[config.mk]
export PLATFORM = ihp-sg13g2
export DESIGN_NAME = e203_exu_wbck_arb_n_flat
export DESIGN_NICKNAME = d
export VERILOG_FILES = /design/src/rtl/e203_exu_wbck_arb_n_if.sv /design/src/rtl/e203_exu_wbck_arb_n.sv /design/src/flat_wrapper.sv
export SDC_FILE = /design/constraint.sdc
export NUM_CORES = 1
export LEC_CHECK = 0
export BUFFER_PORTS_ARGS = -buffer_cell sg13g2_buf_2
export CAP_MARGIN = 10
export CORE_MARGIN = 20
export CORE_UTILIZATION = 35
export DETAILED_ROUTE_END_ITERATION = 10
export PLACE_DENSITY_LB_ADDON = 0.25
export SYNTH_ARGS = -nofsm -noshare
export SYNTH_HDL_FRONTEND = slang
export SYNTH_SLANG_ARGS = --single-unit
[constraint.sdc]
create_clock -name clk -period 1.9 [get_ports clk]
set_input_delay 0.38 -clock clk [delete_from_list [all_inputs] [get_ports clk]]
set_output_delay 0.38 -clock clk [all_outputs]
set_load 0.01 [all_outputs]
[src/rtl/e203_exu_wbck_arb_n_if.sv]
// Writeback arbiter bus: per-channel result requests in, integer/FP regfile writes out.
interface e203_exu_wbck_arb_n_if #(
    parameter int unsigned NCH     = 4,
    parameter int unsigned XLEN    = 32,
    parameter int unsigned RFIDX_W = 5,
    parameter int unsigned FLAG_W  = 5
);
    logic [NCH-1:0]         wbck_i_valid;
    logic [NCH-1:0]         wbck_i_ready;
    logic [NCH*XLEN-1:0]    wbck_i_wdat;
    logic [NCH*RFIDX_W-1:0] wbck_i_rdidx;
    logic [NCH-1:0]         wbck_i_rdfpu;
    logic [NCH*FLAG_W-1:0]  wbck_i_flags;
    logic                   wbck_stall;
    logic                   fflags_clr;
    logic                   rf_wbck_o_ena;
    logic [XLEN-1:0]        rf_wbck_o_wdat;
    logic [RFIDX_W-1:0]     rf_wbck_o_rdidx;
    logic                   fp_wbck_o_ena;
    logic [XLEN-1:0]        fp_wbck_o_wdat;
    logic [RFIDX_W-1:0]     fp_wbck_o_rdidx;
    logic [FLAG_W-1:0]      fflags_o;

    modport master (
        output wbck_i_valid, wbck_i_wdat, wbck_i_rdidx, wbck_i_rdfpu, wbck_i_flags,
               wbck_stall, fflags_clr,
        input  wbck_i_ready, rf_wbck_o_ena, rf_wbck_o_wdat, rf_wbck_o_rdidx,
               fp_wbck_o_ena, fp_wbck_o_wdat, fp_wbck_o_rdidx, fflags_o
    );

    modport slave (
        input  wbck_i_valid, wbck_i_wdat, wbck_i_rdidx, wbck_i_rdfpu, wbck_i_flags,
               wbck_stall, fflags_clr,
        output wbck_i_ready, rf_wbck_o_ena, rf_wbck_o_wdat, rf_wbck_o_rdidx,
               fp_wbck_o_ena, fp_wbck_o_wdat, fp_wbck_o_rdidx, fflags_o
    );
endinterface

[src/rtl/e203_exu_wbck_arb_n.sv]
// N-channel EXU writeback arbiter: fixed or round-robin grant, registered
// integer/FP regfile write stage and sticky FP exception flags.
module e203_exu_wbck_arb_n #(
    parameter int unsigned NCH     = 4,
    parameter int unsigned XLEN    = 32,
    parameter int unsigned RFIDX_W = 5,
    parameter int unsigned FLAG_W  = 5,
    parameter int unsigned RR_MODE = 1
) (
    input logic                 clk,
    input logic                 rst,
    e203_exu_wbck_arb_n_if.slave bus
);
    localparam int unsigned PTR_W = (NCH > 1) ? $clog2(NCH) : 1;
    localparam logic [PTR_W:0]   NCH_L  = (PTR_W+1)'(NCH);
    localparam logic [PTR_W-1:0] LAST_L = PTR_W'(NCH - 1);

    logic [PTR_W-1:0]   ptr;
    logic [PTR_W-1:0]   gidx_c;
    logic [PTR_W:0]     scan_c;
    logic [NCH-1:0]     grant_c;
    logic               hs_c;
    logic [XLEN-1:0]    sel_wdat_c;
    logic [RFIDX_W-1:0] sel_rdidx_c;
    logic               sel_rdfpu_c;
    logic [FLAG_W-1:0]  sel_flags_c;

    logic               rf_ena;
    logic [XLEN-1:0]    rf_wdat;
    logic [RFIDX_W-1:0] rf_rdidx;
    logic               fp_ena;
    logic [XLEN-1:0]    fp_wdat;
    logic [RFIDX_W-1:0] fp_rdidx;
    logic [FLAG_W-1:0]  fflags;

    // Scan channels starting at ptr (RR) or 0 (fixed), wrapping at NCH.
    always_comb begin
        grant_c = '0;
        gidx_c  = '0;
        hs_c    = 1'b0;
        scan_c  = '0;
        if (!bus.wbck_stall) begin
            for (int k = 0; k < int'(NCH); k++) begin
                scan_c = (RR_MODE != 0) ? ({1'b0, ptr} + (PTR_W+1)'(k)) : (PTR_W+1)'(k);
                if (scan_c >= NCH_L) scan_c = scan_c - NCH_L;
                if (!hs_c && bus.wbck_i_valid[scan_c[PTR_W-1:0]]) begin
                    hs_c   = 1'b1;
                    gidx_c = scan_c[PTR_W-1:0];
                end
            end
            if (hs_c) grant_c[gidx_c] = 1'b1;
        end
    end

    assign bus.wbck_i_ready = grant_c;

    assign sel_wdat_c  = bus.wbck_i_wdat[32'(gidx_c)*XLEN +: XLEN];
    assign sel_rdidx_c = bus.wbck_i_rdidx[32'(gidx_c)*RFIDX_W +: RFIDX_W];
    assign sel_flags_c = bus.wbck_i_flags[32'(gidx_c)*FLAG_W +: FLAG_W];
    assign sel_rdfpu_c = bus.wbck_i_rdfpu[gidx_c];

    // Round-robin pointer moves just past the last granted channel.
    always_ff @(posedge clk or posedge rst) begin
        if (rst) begin
            ptr <= '0;
        end else if (hs_c) begin
            ptr <= (gidx_c == LAST_L) ? '0 : gidx_c + PTR_W'(1);
        end
    end

    // Write stage: one-cycle enable pulse per handshake; x0 writes are swallowed.
    always_ff @(posedge clk or posedge rst) begin
        if (rst) begin
            rf_ena   <= 1'b0;
            rf_wdat  <= '0;
            rf_rdidx <= '0;
            fp_ena   <= 1'b0;
            fp_wdat  <= '0;
            fp_rdidx <= '0;
        end else begin
            rf_ena <= hs_c && !sel_rdfpu_c && (sel_rdidx_c != '0);
            fp_ena <= hs_c && sel_rdfpu_c;
            if (hs_c && !sel_rdfpu_c) begin
                rf_wdat  <= sel_wdat_c;
                rf_rdidx <= sel_rdidx_c;
            end
            if (hs_c && sel_rdfpu_c) begin
                fp_wdat  <= sel_wdat_c;
                fp_rdidx <= sel_rdidx_c;
            end
        end
    end

    // Sticky flags: a concurrent clear wipes history but keeps the incoming flags.
    always_ff @(posedge clk or posedge rst) begin
        if (rst) begin
            fflags <= '0;
        end else if (hs_c && sel_rdfpu_c) begin
            fflags <= (bus.fflags_clr ? '0 : fflags) | sel_flags_c;
        end else if (bus.fflags_clr) begin
            fflags <= '0;
        end
    end

    assign bus.rf_wbck_o_ena   = rf_ena;
    assign bus.rf_wbck_o_wdat  = rf_wdat;
    assign bus.rf_wbck_o_rdidx = rf_rdidx;
    assign bus.fp_wbck_o_ena   = fp_ena;
    assign bus.fp_wbck_o_wdat  = fp_wdat;
    assign bus.fp_wbck_o_rdidx = fp_rdidx;
    assign bus.fflags_o        = fflags;
endmodule

[src/flat_wrapper.sv]
// flat-port wrapper written by rule: the top's interface ports become plain ports
module e203_exu_wbck_arb_n_flat 
#(
    parameter int unsigned NCH     = 4,
    parameter int unsigned XLEN    = 32,
    parameter int unsigned RFIDX_W = 5,
    parameter int unsigned FLAG_W  = 5,
    parameter int unsigned RR_MODE = 1
)
  (clk, rst, bus_wbck_i_valid, bus_wbck_i_wdat, bus_wbck_i_rdidx, bus_wbck_i_rdfpu, bus_wbck_i_flags, bus_wbck_stall, bus_fflags_clr, bus_wbck_i_ready, bus_rf_wbck_o_ena, bus_rf_wbck_o_wdat, bus_rf_wbck_o_rdidx, bus_fp_wbck_o_ena, bus_fp_wbck_o_wdat, bus_fp_wbck_o_rdidx, bus_fflags_o);
  e203_exu_wbck_arb_n_if #(.NCH(NCH), .XLEN(XLEN), .RFIDX_W(RFIDX_W), .FLAG_W(FLAG_W)) bus_i ();
  input logic clk;
  input logic rst;
  input wire logic [$bits(bus_i.wbck_i_valid)-1:0] bus_wbck_i_valid;
  input wire logic [$bits(bus_i.wbck_i_wdat)-1:0] bus_wbck_i_wdat;
  input wire logic [$bits(bus_i.wbck_i_rdidx)-1:0] bus_wbck_i_rdidx;
  input wire logic [$bits(bus_i.wbck_i_rdfpu)-1:0] bus_wbck_i_rdfpu;
  input wire logic [$bits(bus_i.wbck_i_flags)-1:0] bus_wbck_i_flags;
  input wire logic [$bits(bus_i.wbck_stall)-1:0] bus_wbck_stall;
  input wire logic [$bits(bus_i.fflags_clr)-1:0] bus_fflags_clr;
  output wire logic [$bits(bus_i.wbck_i_ready)-1:0] bus_wbck_i_ready;
  output wire logic [$bits(bus_i.rf_wbck_o_ena)-1:0] bus_rf_wbck_o_ena;
  output wire logic [$bits(bus_i.rf_wbck_o_wdat)-1:0] bus_rf_wbck_o_wdat;
  output wire logic [$bits(bus_i.rf_wbck_o_rdidx)-1:0] bus_rf_wbck_o_rdidx;
  output wire logic [$bits(bus_i.fp_wbck_o_ena)-1:0] bus_fp_wbck_o_ena;
  output wire logic [$bits(bus_i.fp_wbck_o_wdat)-1:0] bus_fp_wbck_o_wdat;
  output wire logic [$bits(bus_i.fp_wbck_o_rdidx)-1:0] bus_fp_wbck_o_rdidx;
  output wire logic [$bits(bus_i.fflags_o)-1:0] bus_fflags_o;
  assign bus_i.wbck_i_valid = bus_wbck_i_valid;
  assign bus_i.wbck_i_wdat = bus_wbck_i_wdat;
  assign bus_i.wbck_i_rdidx = bus_wbck_i_rdidx;
  assign bus_i.wbck_i_rdfpu = bus_wbck_i_rdfpu;
  assign bus_i.wbck_i_flags = bus_wbck_i_flags;
  assign bus_i.wbck_stall = bus_wbck_stall;
  assign bus_i.fflags_clr = bus_fflags_clr;
  assign bus_wbck_i_ready = bus_i.wbck_i_ready;
  assign bus_rf_wbck_o_ena = bus_i.rf_wbck_o_ena;
  assign bus_rf_wbck_o_wdat = bus_i.rf_wbck_o_wdat;
  assign bus_rf_wbck_o_rdidx = bus_i.rf_wbck_o_rdidx;
  assign bus_fp_wbck_o_ena = bus_i.fp_wbck_o_ena;
  assign bus_fp_wbck_o_wdat = bus_i.fp_wbck_o_wdat;
  assign bus_fp_wbck_o_rdidx = bus_i.fp_wbck_o_rdidx;
  assign bus_fflags_o = bus_i.fflags_o;
  e203_exu_wbck_arb_n #(.NCH(NCH), .XLEN(XLEN), .RFIDX_W(RFIDX_W), .FLAG_W(FLAG_W), .RR_MODE(RR_MODE)) u_core (.clk(clk), .rst(rst), .bus(bus_i));
endmodule
=== Word level (Yosys, flattened, before mapping) ===
Index checks and enable logic that the tools add are counted.

* Bitwise gates (word level): 1
* Multipliers: 1
* Add/subtract/negate cells: 8
* Shift operators: 3
* Equality and inequality tests: 1
* Order comparisons: 11
* Mux-type cells: 40
* Reduce and logical (&&, ||, !) cells: 12

{| class="wikitable"
|+ Operators with widths
! operator !! number
|-
| $shiftx A128 B8 Y32 || 1
|-
| $shiftx A20 B6 Y5 || 2
|-
| $mux W2 || 15
|-
| $lt A2 B3 Y1 const B || 6
|-
| $mux W1 || 15
|-
| $bmux W1 S2 || 5
|-
| $mux W5 || 2
|-
| $ge A3 B3 Y1 const B || 3
|-
| $mux W4 || 2
|-
| $sub A2 B1 Y2 const B || 4
|-
| $logic_and A1 B1 Y1 || 7
|-
| $add A2 B2 Y3 const B || 2
|-
| $mul A2 B3 Y5 const B || 1
|-
| $or A5 B5 Y5 || 1
|-
| $reduce_bool A5 Y1 || 1
|-
| $logic_not A1 Y1 || 4
|-
| $add A2 B1 Y3 const B || 1
|-
| $ge A2 B3 Y1 const B || 1
|-
| $add A2 B1 Y2 const B || 1
|-
| $demux W1 S2 || 1
|-
| $eq A2 B2 Y1 const B || 1
|-
| $ge A2 B1 Y1 const B || 1
|}

* Bits of input ports: 180
* Output and inout bits: 85
* Word-level logic and storage cells: 85
* Register bits after elaboration: 83

=== Depth between registers and ports, before layout ===
Gate-level depths: netlist (run 1).

* Word-level depth: 25
* Gate-level depth with buffers: 12
* Mapped depth without buffers: 7

=== Worst setup path before layout (run 1) ===
No wires, ideal clock.

* Kind: in2reg
* Start point: input port bus_wbck_i_valid[2]
* End point: register u_core.fp_rdidx[2] (netlist: u_core.bus.fp_wbck_o_rdidx[2])
* Setup slack: 190 ps
* Required time: 1778 ps
* Stages on the path: 11
* Data arrival time: 1588 ps
* Path buffers: 4
* Library setup time: 122 ps
* Path through: buf_8 -> nor2b_1 -> a221oi_1 -> or3_2 -> nand3_1 -> nand3_1 -> buf_4 -> and2_2 -> buf_8 -> buf_16 -> mux2_1

* Cells in the longest elaborated chain, start to end: 20
* Elaborated cells on any way between the ends: 34
* Those cells by class: mul: 1; shift: 1; mux: 25; reduce/logical: 7

{| class="wikitable"
|+ Ends and longest elaborated chain
! item !! line !! RTL
|-
| from (decl) || flat_wrapper.sv:14 || <nowiki>input wire logic [$bits(bus_i.wbck_i_valid)-1:0] bus_wbck_i_valid;</nowiki>
|-
| branches (longest 20 deep; another with $bmux W1 S2) || n/a ||
|-
| to (signal assigned) || e203_exu_wbck_arb_n.sv:89 || <nowiki>fp_rdidx <= sel_rdidx_c;</nowiki>
|-
| to (decl) || e203_exu_wbck_arb_n.sv:33 || <nowiki>logic [RFIDX_W-1:0] fp_rdidx;</nowiki>
|}

Several ways; the timed one is not identified. The select of a mux whose other input is x is not followed.
A chain may end at the register's enable or synchronous reset.

=== Final worst setup path (run 1) ===
* Start point: register u_core.ptr[0]
* End point: output port bus_wbck_i_ready[0]

* Cells in the longest elaborated chain, start to end: 25
* Elaborated cells on any way between the ends: 53
* Those cells by class: add/sub: 7; order compare: 6; mux: 33; reduce/logical: 7

{| class="wikitable"
|+ Ends and longest elaborated chain
! item !! line !! RTL
|-
| from (decl) || e203_exu_wbck_arb_n.sv:18 || <nowiki>logic [PTR_W-1:0] ptr;</nowiki>
|-
| from (signal assigned) || e203_exu_wbck_arb_n.sv:67 || <nowiki>ptr <= (gidx_c == LAST_L) ? '0 : gidx_c + PTR_W'(1);</nowiki>
|-
| $ge A2 B3 Y1 / $sub A2 B1 Y2 (equally long branches) || e203_exu_wbck_arb_n.sv:45 || <nowiki>if (scan_c >= NCH_L) scan_c = scan_c - NCH_L;</nowiki>
|-
| $mux W2 || e203_exu_wbck_arb_n.sv:45 ||
|-
| $mux W2 || e203_exu_wbck_arb_n.sv:42 || <nowiki>if (!bus.wbck_stall) begin</nowiki>
|-
| $bmux W1 S2 || e203_exu_wbck_arb_n.sv:46 || <nowiki>if (!hs_c && bus.wbck_i_valid[scan_c[PTR_W-1:0]]) begin</nowiki>
|-
| $mux W1 (not written as such) || e203_exu_wbck_arb_n.sv:46 ||
|-
| $mux W1 || e203_exu_wbck_arb_n.sv:46 ||
|-
| $mux W1 || e203_exu_wbck_arb_n.sv:42 ||
|-
| $logic_not A1 Y1 || e203_exu_wbck_arb_n.sv:46 ||
|-
| [... 9 more ...] || n/a ||
|-
| $mux W2 || e203_exu_wbck_arb_n.sv:46 ||
|-
| $mux W2 || e203_exu_wbck_arb_n.sv:42 ||
|-
| $lt A2 B3 Y1 (not written as such) / $ge A2 B1 Y1 (equally long branches) || e203_exu_wbck_arb_n.sv:51 || <nowiki>if (hs_c) grant_c[gidx_c] = 1'b1;</nowiki>
|-
| $logic_and A1 B1 Y1 (not written as such) || e203_exu_wbck_arb_n.sv:51 ||
|-
| $mux W1 (not written as such) || e203_exu_wbck_arb_n.sv:51 ||
|-
| $demux W1 S2 || e203_exu_wbck_arb_n.sv:51 ||
|-
| $mux W4 (*) || e203_exu_wbck_arb_n.sv:51 ||
|-
| $mux W4 (*) || e203_exu_wbck_arb_n.sv:42 ||
|-
| to (decl) || flat_wrapper.sv:21 || <nowiki>output wire logic [$bits(bus_i.wbck_i_ready)-1:0] bus_wbck_i_ready;</nowiki>
|}

Mark *: on every way between the ends. The rest lies on a longest branch, timed or not. The select of a mux whose other input is x is not followed.

==> run summary, run 1 <==
Hold Path Class -> flip-flop to flip-flop
Critical hold path startpoint -> u_core.bus.rf_wbck_o_wdat[14]
Multi-input combinational cell area -> 3580 µm²
Placed instance area -> 10900 µm²
Register cell area after layout -> 4070 µm²
CP Class -> flip-flop to primary output
Metal4 routed WL -> 738 µm
Largest family of logic cells by synthesized area -> compound AO/OA/AOI/OAI gates
Clock Latency Late Sink -> 0.29 ns
Fin area -> 11800 µm²
Mean Syn Cell Area -> 17.5 µm²
DRC errors left -> 0
R2r endpoint -> u_core.bus.fp_wbck_o_wdat[2]
Top Metal Used -> Metal4
Via total after detailed routing -> 4724
Gr ovfl total -> 0
Setup Skew -> 0.00327 ns
Compound-Gate Fraction of Synth Area -> 18.8%
Seq/Total Area, Yosys -> 49.3%
Width of the die -> 194 µm
# hold bufs at CTS -> 0
RSZ-0062 raised after global routing -> no
CTS tree -> done
Final nets -> 981
Area delta synth->final -> 42.8%
Crit-path max FO -> 7
Metal3 Wirelength -> 12200 µm
Initial antenna violation count -> 0
Vias in the first global route -> 5146
Max-fanout violation count -> 1
Fin Hold WS -> 0.282 ns
Mapped Cells -> 471
Post-synthesis mux area share -> 10.6%
Crit end category -> primary output
Root buf cell -> buf_8
Max-slew violations -> 0
Fin crit share -> 93.6%
Io pins -> 265
Syn nets -> 651
TAP cells -> 0
Most frequent cells in the layout -> buf_2 (276), dfrbpq_1 (82), buf_1 (67), a21oi_1 (52), mux2_1 (48)
Status -> finished, violations left
Finished Core Util -> 52.2%
N_diodes -> 0
Total power -> 7120 µW
Hold Path End -> u_core.bus.rf_wbck_o_wdat[14]
Top delay family on crit path -> buffers and inverters
Final setup TNS -> 0 ns
CP Data Arrival Time -> 1.40 ns
Die area -> 37400 µm²
Clk buf depth -> 2
H-tree depth -> 4
Max frequency -> 562 MHz
Distinct cells, synth -> 30
FP Rows -> 39
#FFs+latches synth -> 83
Simple logic cell fraction of the synthesized area -> 14.0%
Die height -> 194 µm
Commonest non-fill, non-tap cell in the layout -> buf_2
R2R setup slack -> 0.22 ns
Worst R2R Start -> u_core.ptr[0]
Reg2Reg Depth -> 10
Ratio of cells with drive above 1 in the final layout -> 38.5%
Crit path time final -> 1.78 ns
GRT Util Overall -> 9.20%
Clk slew on worst S/H paths -> 0.03 ns
Mapped Area -> 8250 µm²
CTS sink cnt -> 83
First-pass GRT wire length -> 38100 µm
Core footprint -> 22600 µm²
Crit start category -> flip-flop
CP peak stage delay -> 0.25 ns
Largest net degree at the start of global routing -> 17
Violated checks -> max-fanout violations
Crit-path cells -> inv_1 -> a221oi_1 -> nor2_2 -> buf_1 -> nor4_1 -> buf_2
DR WL/cell -> 32.3 µm
Slew HR -> 85.7%
Routed Antenna Nets -> 0
Synth Flop Type -> dfrbpq_1
Synth Warn # -> 1
Data required, critical path -> 1.52 ns
DRT Wirelength -> 26200 µm
GP Congestion -> 0.640
CTS Buf Count -> 17
Leak -> 0.757 µW
Peak supply drop -> 5060 µV
Power Dens Cells -> 605 nW/µm²
Initial cell density of the core -> 36.5%
Hold Fails Final Rpt -> 0
IO buf count -> 264
Endpoints failing setup -> 0
Max cap viols -> 0
FILL cells -> 1321
DRT iter0 DRCs -> 205
Metal2 WL -> 13200 µm
Via density -> 5.82
First drt pass iteration count -> 4
WHS Path Cells -> 2
Worst Max-Slew Pin Slew -> 0.359 ns
Post-synthesis xor/xnor area fraction -> 0%
Detail Placement HPWL -> 22300 µm
Buf/Inv on CP -> 3
Slowest CP cell -> a221oi_1
how the worst max path moves through the flow:
stage	from	end	slack [ns]	cells past startpoint
after global placement	bus_wbck_i_valid[2]	u_core.bus.fp_wbck_o_wdat[17]	0.02	10
after CTS	u_core.ptr[1]	bus_wbck_i_ready[2]	0.06	7
final	u_core.ptr[0]	bus_wbck_i_ready[0]	0.12	6
after floorplan	bus_wbck_i_valid[2]	u_core.bus.fp_wbck_o_rdidx[2]	0.19	11
after global routing	u_core.ptr[1]	bus_wbck_i_ready[3]	0.008	7
after detailed placement	bus_wbck_i_valid[2]	u_core.bus.fp_wbck_o_wdat[6]	-0.04	11
synth_stat cells, types with 2 or more instances:
library cell | number | area [µm²]
mux2_1 | 48 | 871
nor2b_1 | 6 | 54.4
nand2b_1 | 6 | 54.4
buf_16 | 2 | 90.7
a221oi_1 | 26 | 377
nand2_1 | 47 | 341
or3_1 | 2 | 25.4
and3_1 | 4 | 50.8
nor2_1 | 28 | 203
inv_1 | 12 | 65.3
buf_8 | 5 | 118
buf_2 | 13 | 118
or2_1 | 14 | 127
a22oi_1 | 32 | 347
nand3_1 | 14 | 127
nor3_1 | 6 | 54.4
dfrbpq_1 | 83 | 4070
buf_1 | 20 | 145
nor4_1 | 3 | 32.7
o21ai_1 | 29 | 263
a21oi_1 | 52 | 472
a21o_1 | 7 | 88.9
buf_4 | 5 | 72.6
kinds of logic (layout without fill, tap and decap cells):
kind of cell,after synthesis,in the layout
flip-flops,83,83
buffers and inverters,57,398
multiplexers,48,48
AND/OR/NAND/NOR,137,137
AO/OA/AOI/OAI,146,146
power breakdown:
part / total [µW] / switching (µW) / internal (µW)
clock: 1870 / 588 / 1280
sequential: 3430 / 219 / 3210
combinational: 1820 / 916 / 907
total: 7120 / 1720 / 5400
registers in the layout, indices dropped and copies added (netlist names):
| signal | flops |
|---|---|
| u_core.bus.rf_wbck_o_wdat | 32 |
| u_core.bus.fp_wbck_o_ena | 1 |
| u_core.bus.fp_wbck_o_rdidx | 5 |
| u_core.bus.fflags_o | 5 |
| u_core.bus.rf_wbck_o_ena | 1 |
| u_core.bus.rf_wbck_o_rdidx | 5 |
| u_core.ptr | 2 |
| u_core.bus.fp_wbck_o_wdat | 32 |
worst min-delay path: cells and delay by family, from the launching register on:
| family | cells | cell delay (ns) |
|---|---|---|
| flip-flops | 1 | 0.18 |
| AO/OA/AOI/OAI | 1 | 0.04 |
| AND/OR/NAND/NOR | 1 | 0.04 |
area by class of cell:
| type | count | area share [%] |
|---|---|---|
| clock buffers | 17 | 6.36 |
| clock inverters | 13 | 0.601 |
| inverters | 12 | 0.570 |
| multi-input cells | 331 | 30.4 |
| flip-flops and latches | 83 | 34.5 |
| repair buffers | 356 | 27.5 |
layer usage:
metal   GRT usage (%)  vias to the layer above
Metal1              -                     2449
Metal4         0.0481                        0
Metal5              0                        -
Metal3           15.3                      107
Metal2           22.2                     2168
what timing repair did:
item | CTS | global route
endpoints found under the setup margin | 1 | 2
pin swaps | 0 | 1
resized for setup | 1 | 3
setup buffers | 0 | 0
per-stage QoR:
step	cells	setup slack [ns]
after floorplan	471	0.190
after global placement	781	0.0201
after CTS	812	0.0594
after global routing	812	0.00783
final	812	0.122
after detailed placement	782	-0.0411
No activity file was read; power rests on OpenSTA's default activity.
==> run 2: changes to the inputs <==
- CORE_ASPECT_RATIO: default -> 0.8
- CTS_BUF_LIST: default -> sg13g2_buf_8
- CTS_CLUSTER_SIZE: default -> 4
==> run 2 against run 1 <==
The flow still finishes with violations (max-fanout violations). Die area increased by 0.20%. Clock skew increased by 0.0018 ns. Via count decreased by 0.49%. Setup slack got worse by 0.012 ns. Sequential share of layout area increased by 1.3 points. Global-route usage about the same. Clock power decreased by 38%. Largest power group unchanged.
==> run summary, run 2 (synthesis results as in run 1) <==
Power Dens Cells -> 565 nW/µm²
Width of the die -> 212 µm
First-pass GRT wire length -> 38200 µm
IO buf count -> 264
Crit start category -> flip-flop
Critical Path End -> bus_wbck_i_ready[3]
Max-slew violations -> 0
Data required, critical path -> 1.52 ns
Fin crit share -> 94.2%
Max frequency -> 559 MHz
Area delta synth->final -> 37.5%
CTS tree -> done
N_diodes -> 0
DRT iter0 DRCs -> 229
CTS Buf Count -> 17
Vias in the first global route -> 5087
Die height -> 177 µm
Endpoints failing setup -> 0
Metal3 Wirelength -> 12800 µm
Die area -> 37500 µm²
Max-fanout violation count -> 1
Slew HR -> 89.8%
Most frequent cells in the layout -> buf_2 (275), dfrbpq_1 (83), buf_1 (70), a21oi_1 (52), mux2_1 (48)
Crit path time final -> 1.79 ns
Comb pwr share -> 28.2%
Routed Antenna Nets -> 0
Hold Fails Final Rpt -> 0
Peak supply drop -> 8370 µV
Placed instance area -> 10900 µm²
Cell internal pwr -> 4770 µW
First drt pass iteration count -> 4
Initial antenna violation count -> 0
Via total after detailed routing -> 4701
Ratio of cells with drive above 1 in the final layout -> 37.9%
Clock Latency Late Sink -> 0.23 ns
Final nets -> 978
Reg2Reg Depth -> 9
R2r endpoint -> u_core.bus.rf_wbck_o_wdat[21]
Core footprint -> 22700 µm²
Detail Placement HPWL -> 22200 µm
Metal4 Use GR -> 0.0240%
Max cap viols -> 0
DRT Wirelength -> 26100 µm
TAP cells -> 0
R2R setup slack -> 0.22 ns
FILL cells -> 1356
Critical hold path startpoint -> u_core.bus.fp_wbck_o_wdat[15]
Crit-path max FO -> 7
Flop pwr share -> 53.7%
FP Rows -> 35
Top Usage Layer GRT -> Metal2
Metal4 routed WL -> 337 µm
Leak -> 0.778 µW
DRC errors left -> 0
Setup Skew -> 0.00504 ns
Crit end category -> primary output
Io pins -> 265
Worst R2R Start -> u_core.ptr[1]
Fin area -> 11300 µm²
Metal2 track demand over resource -> 21.1%
Clk slew on worst S/H paths -> 0.03 ns
GRT Util Overall -> 9.17%
DR WL/cell -> 32.3 µm
Hold Path Class -> flip-flop to flip-flop
Metal2 WL -> 13000 µm
Sw Ratio -> 25.4%
Violated checks -> max-fanout violations
Clk pwr share -> 18.1%
Register cell area after layout -> 4070 µm²
CP startpoint -> u_core.ptr[1]
GRT Metal3 Usage -> 16.1%
Gr ovfl total -> 0
GP Congestion -> 0.634
Worst Max-Slew Pin Slew -> 0.255 ns
Final Worst Setup Slack -> 0.110 ns
Post-placement setup slack -> -0.000536 ns
Largest net degree at the start of global routing -> 17
NetSw -> 1630 µW
CTS sink cnt -> 83
Initial cell density of the core -> 36.4%
Root buf cell -> buf_8
Clk buf depth -> 2
H-tree depth -> 4
CP Data Arrival Time -> 1.41 ns
Commonest non-fill, non-tap cell in the layout -> buf_2
Multi-input combinational cell area -> 3590 µm²
RSZ-0062 raised after global routing -> no
CP Class -> flip-flop to primary output
Status -> finished, violations left
Via density -> 5.81
run 2: changes by cell type in the layout (fill, tap and decap cells not counted), sizes merged:
| cell | previous run | this run |
|---|---|---|
| buf | 373 | 370 |
run 2: timing repair:
action                                  in CTS  in global routing
setup buffers                                0                  1
hold buffers                                 0                  0
pin swaps                                    0                  1
endpoints found under the setup margin       1                  1
gates resized for setup                      1                  1
run 2: cell type report:
type / count / area share, %
multi-input combinational: 331 / 31.6
inverter: 12 / 0.592
timing repair buffer: 353 / 27.8
clock buffer: 17 / 3.53
sequential: 83 / 35.8
clock inverter: 13 / 0.624
run 2: metal layers:
metal / vias to the layer above / share of wire (%)
Metal1: 2438 / -
Metal2: 2184 / 50
Metal3: 79 / 49
Metal4: 0 / 1.3
Metal5: - / 0
run 2: how the worst min path moves through the flow:
stage / to / depth (start not counted) / slack [ns]
after floorplan: u_core.bus.fp_wbck_o_rdidx[0] / 2 / 0.29
after global placement: u_core.bus.fp_wbck_o_wdat[20] / 2 / 0.27
after detailed placement: u_core.bus.fp_wbck_o_wdat[8] / 2 / 0.28
after CTS: u_core.bus.fp_wbck_o_wdat[9] / 2 / 0.28
after global routing: u_core.bus.fp_wbck_o_wdat[9] / 2 / 0.29
final: u_core.bus.fp_wbck_o_wdat[15] / 2 / 0.28
run 2: per-stage QoR:
| step | hold WS [ns] | total power, µW | setup TNS [ns] | utilization (%) | cells |
|---|---|---|---|---|---|
| 6_report | 0.282 | 6400 | 0 | 50.0 | 809 |
| 2_1_floorplan | 0.287 | 4320 | 0 | - | 471 |
| 4_1_cts | 0.284 | 6460 | 0 | 50.0 | 808 |
| 5_1_grt | 0.292 | 6730 | 0 | 50.0 | 809 |
| 3_3_place_gp | 0.271 | 5250 | 0 | 47.9 | 778 |
| 3_5_place_dp | 0.276 | 5290 | -0.000536 | 47.9 | 778 |
run 2: power by group through the flow:
stage | clock (µW) | sequential (µW) | combinational, µW
3_5_place_dp | 0 | 3460 | 1830
2_1_floorplan | 0 | 3530 | 789
3_3_place_gp | 0 | 3460 | 1790
5_1_grt | 1240 | 3500 | 1980
4_1_cts | 1170 | 3450 | 1830
6_report | 1160 | 3440 | 1800
run 2: critical path, cell delays in order, from the launching register on:
cell,delay [ns]
dfrbpq_1,0.24
nand2b_1,0.10
a21oi_1,0.11
nor4_2,0.19
buf_1,0.11
and2_2,0.17
buf_2,0.15
buf_2,0.11
==> run 3: changes to the inputs <==
- CORE_UTILIZATION: 35 -> 44
==> run 3 against run 2 <==
The run still ends with max-fanout violations unresolved. First-iteration DRC count grew 29%. Design area shrank 0.50%. Via count grew 0.66%. Routed wire length shrank 3.5%. Critical path type unchanged. Largest power group unchanged.
==> run summary, run 3 (synthesis results as in run 1) <==
Fin area -> 11300 µm²
NetSw -> 1630 µW
CP Class -> flip-flop to primary output
Worst R2R Start -> u_core.ptr[1]
Endpoints failing setup -> 0
TAP cells -> 0
Root buf cell -> buf_8
CTS resizes -> 0
First drt pass iteration count -> 4
Violated checks -> max-fanout violations
Detail Placement HPWL -> 21300 µm
Comb pwr share -> 28.0%
Finished Core Util -> 63.1%
Hold Path End -> u_core.bus.rf_wbck_o_wdat[1]
Ratio of cells with drive above 1 in the final layout -> 38.1%
Hold Path Class -> flip-flop to flip-flop
Setup Buffers After CTS -> 0
GRT Util Overall -> 10.5%
CP Data Arrival Time -> 1.34 ns
Clock Latency Late Sink -> 0.23 ns
Status -> finished, violations left
Clk slew on worst S/H paths -> 0.03 ns
DRT iter0 DRCs -> 296
DRT Wirelength -> 25200 µm
Placed instance area -> 10800 µm²
IO buf count -> 264
Most frequent cells in the layout -> buf_2 (276), dfrbpq_1 (83), buf_1 (64), a21oi_1 (52), mux2_1 (48)
Io pins -> 265
Data required, critical path -> 1.52 ns
Flop pwr share -> 53.8%
Cell internal pwr -> 4760 µW
RSZ-0062 raised after global routing -> no
Via density -> 5.89
Setup Skew -> 0.00305 ns
Fin Hold WS -> 0.281 ns
First-pass GRT wire length -> 36400 µm
DRC errors left -> 0
CTS tree -> done
Routed Antenna Nets -> 0
Area delta synth->final -> 36.9%
Max frequency -> 581 MHz
Crit start category -> flip-flop
GP Congestion -> 0.610
Max-fanout violation count -> 1
Max-slew violations -> 0
FP Rows -> 31
Width of the die -> 193 µm
H-tree depth -> 4
R2R setup slack -> 0.28 ns
Total power -> 6400 µW
Final setup TNS -> 0 ns
Crit-path max FO -> 8
Die height -> 162 µm
Sw Ratio -> 25.5%
CTS Buf Count -> 17
Leak -> 0.491 µW
Largest net degree at the start of global routing -> 17
R2r endpoint -> u_core.bus.rf_wbck_o_wdat[25]
N_diodes -> 0
DR WL/cell -> 31.4 µm
Initial cell density of the core -> 46.1%
Peak supply drop -> 8680 µV
Core footprint -> 17900 µm²
CTS sink cnt -> 83
Reg2Reg Depth -> 9
Crit path time final -> 1.72 ns
Vias in the first global route -> 5044
Clk buf depth -> 2
Critical hold path startpoint -> u_core.bus.rf_wbck_o_wdat[1]
Hold Fails Final Rpt -> 0
Gr ovfl total -> 0
Via total after detailed routing -> 4732
Slew HR -> 90.0%
# hold bufs at CTS -> 0
Max cap viols -> 0
WHS Path Cells -> 2
Initial antenna violation count -> 0
Die area -> 31400 µm²
Fin crit share -> 90.6%
Final nets -> 973
Power Dens Cells -> 567 nW/µm²
Commonest non-fill, non-tap cell in the layout -> buf_2
Crit end category -> primary output
Clk pwr share -> 18.2%
Worst Max-Slew Pin Slew -> 0.251 ns
## run 3: power by group through the flow
stage	Clock (µW)	Combinational [µW]	Sequential (µW)
3_3_place_gp	0	1770	3440
5_1_grt	1240	1950	3490
3_5_place_dp	0	1810	3460
2_1_floorplan	0	789	3530
4_1_cts	1170	1810	3440
6_report	1170	1790	3440
## run 3: metal layers
metal,part of all wire (%),up-vias,wire length (µm),GRT usage [%]
Metal3,45,117,11200,16.8
Metal2,52,2190,13100,25.7
Metal4,3.3,0,833,0.243
Metal1,-,2425,-,-
Metal5,0,-,0,0
## run 3: metrics by stage
stage / setup slack (ns) / std cells
6_report: 0.178 / 804
5_1_grt: 0.0494 / 804
4_1_cts: 0.161 / 804
3_5_place_dp: 0.0654 / 774
3_3_place_gp: 0.112 / 774
2_1_floorplan: 0.190 / 471
## run 3: cell type report
class,instances,area (µm²)
clock buffers,17,401
clock inverters,13,70.8
fillers,940,6600
inverters,12,67.1
multi-input cells,331,3570
flip-flops and latches,83,4070
repair buffers,348,3110
## run 3: worst max-delay path by stage
stage / depth (start not counted) / start / slack (ns) / end
finish: 7 / u_core.ptr[1] / 0.18 / bus_wbck_i_ready[3]
global route: 7 / u_core.ptr[1] / 0.05 / bus_wbck_i_ready[3]
CTS: 7 / u_core.ptr[1] / 0.16 / bus_wbck_i_ready[3]
detailed placement: 11 / bus_wbck_i_valid[2] / 0.07 / u_core.bus.fp_wbck_o_wdat[1]
global placement: 10 / bus_wbck_i_valid[2] / 0.11 / u_core.bus.rf_wbck_o_wdat[25]
floorplan: 11 / bus_wbck_i_valid[2] / 0.19 / u_core.bus.fp_wbck_o_rdidx[2]
## run 3: worst max-delay path: stages (launching register included)
cell      delay [ns]
dfrbpq_1        0.23
nand2b_1        0.10
a21oi_1         0.10
nor4_1          0.23
buf_1           0.15
and2_1          0.12
buf_8           0.10
buf_2           0.09
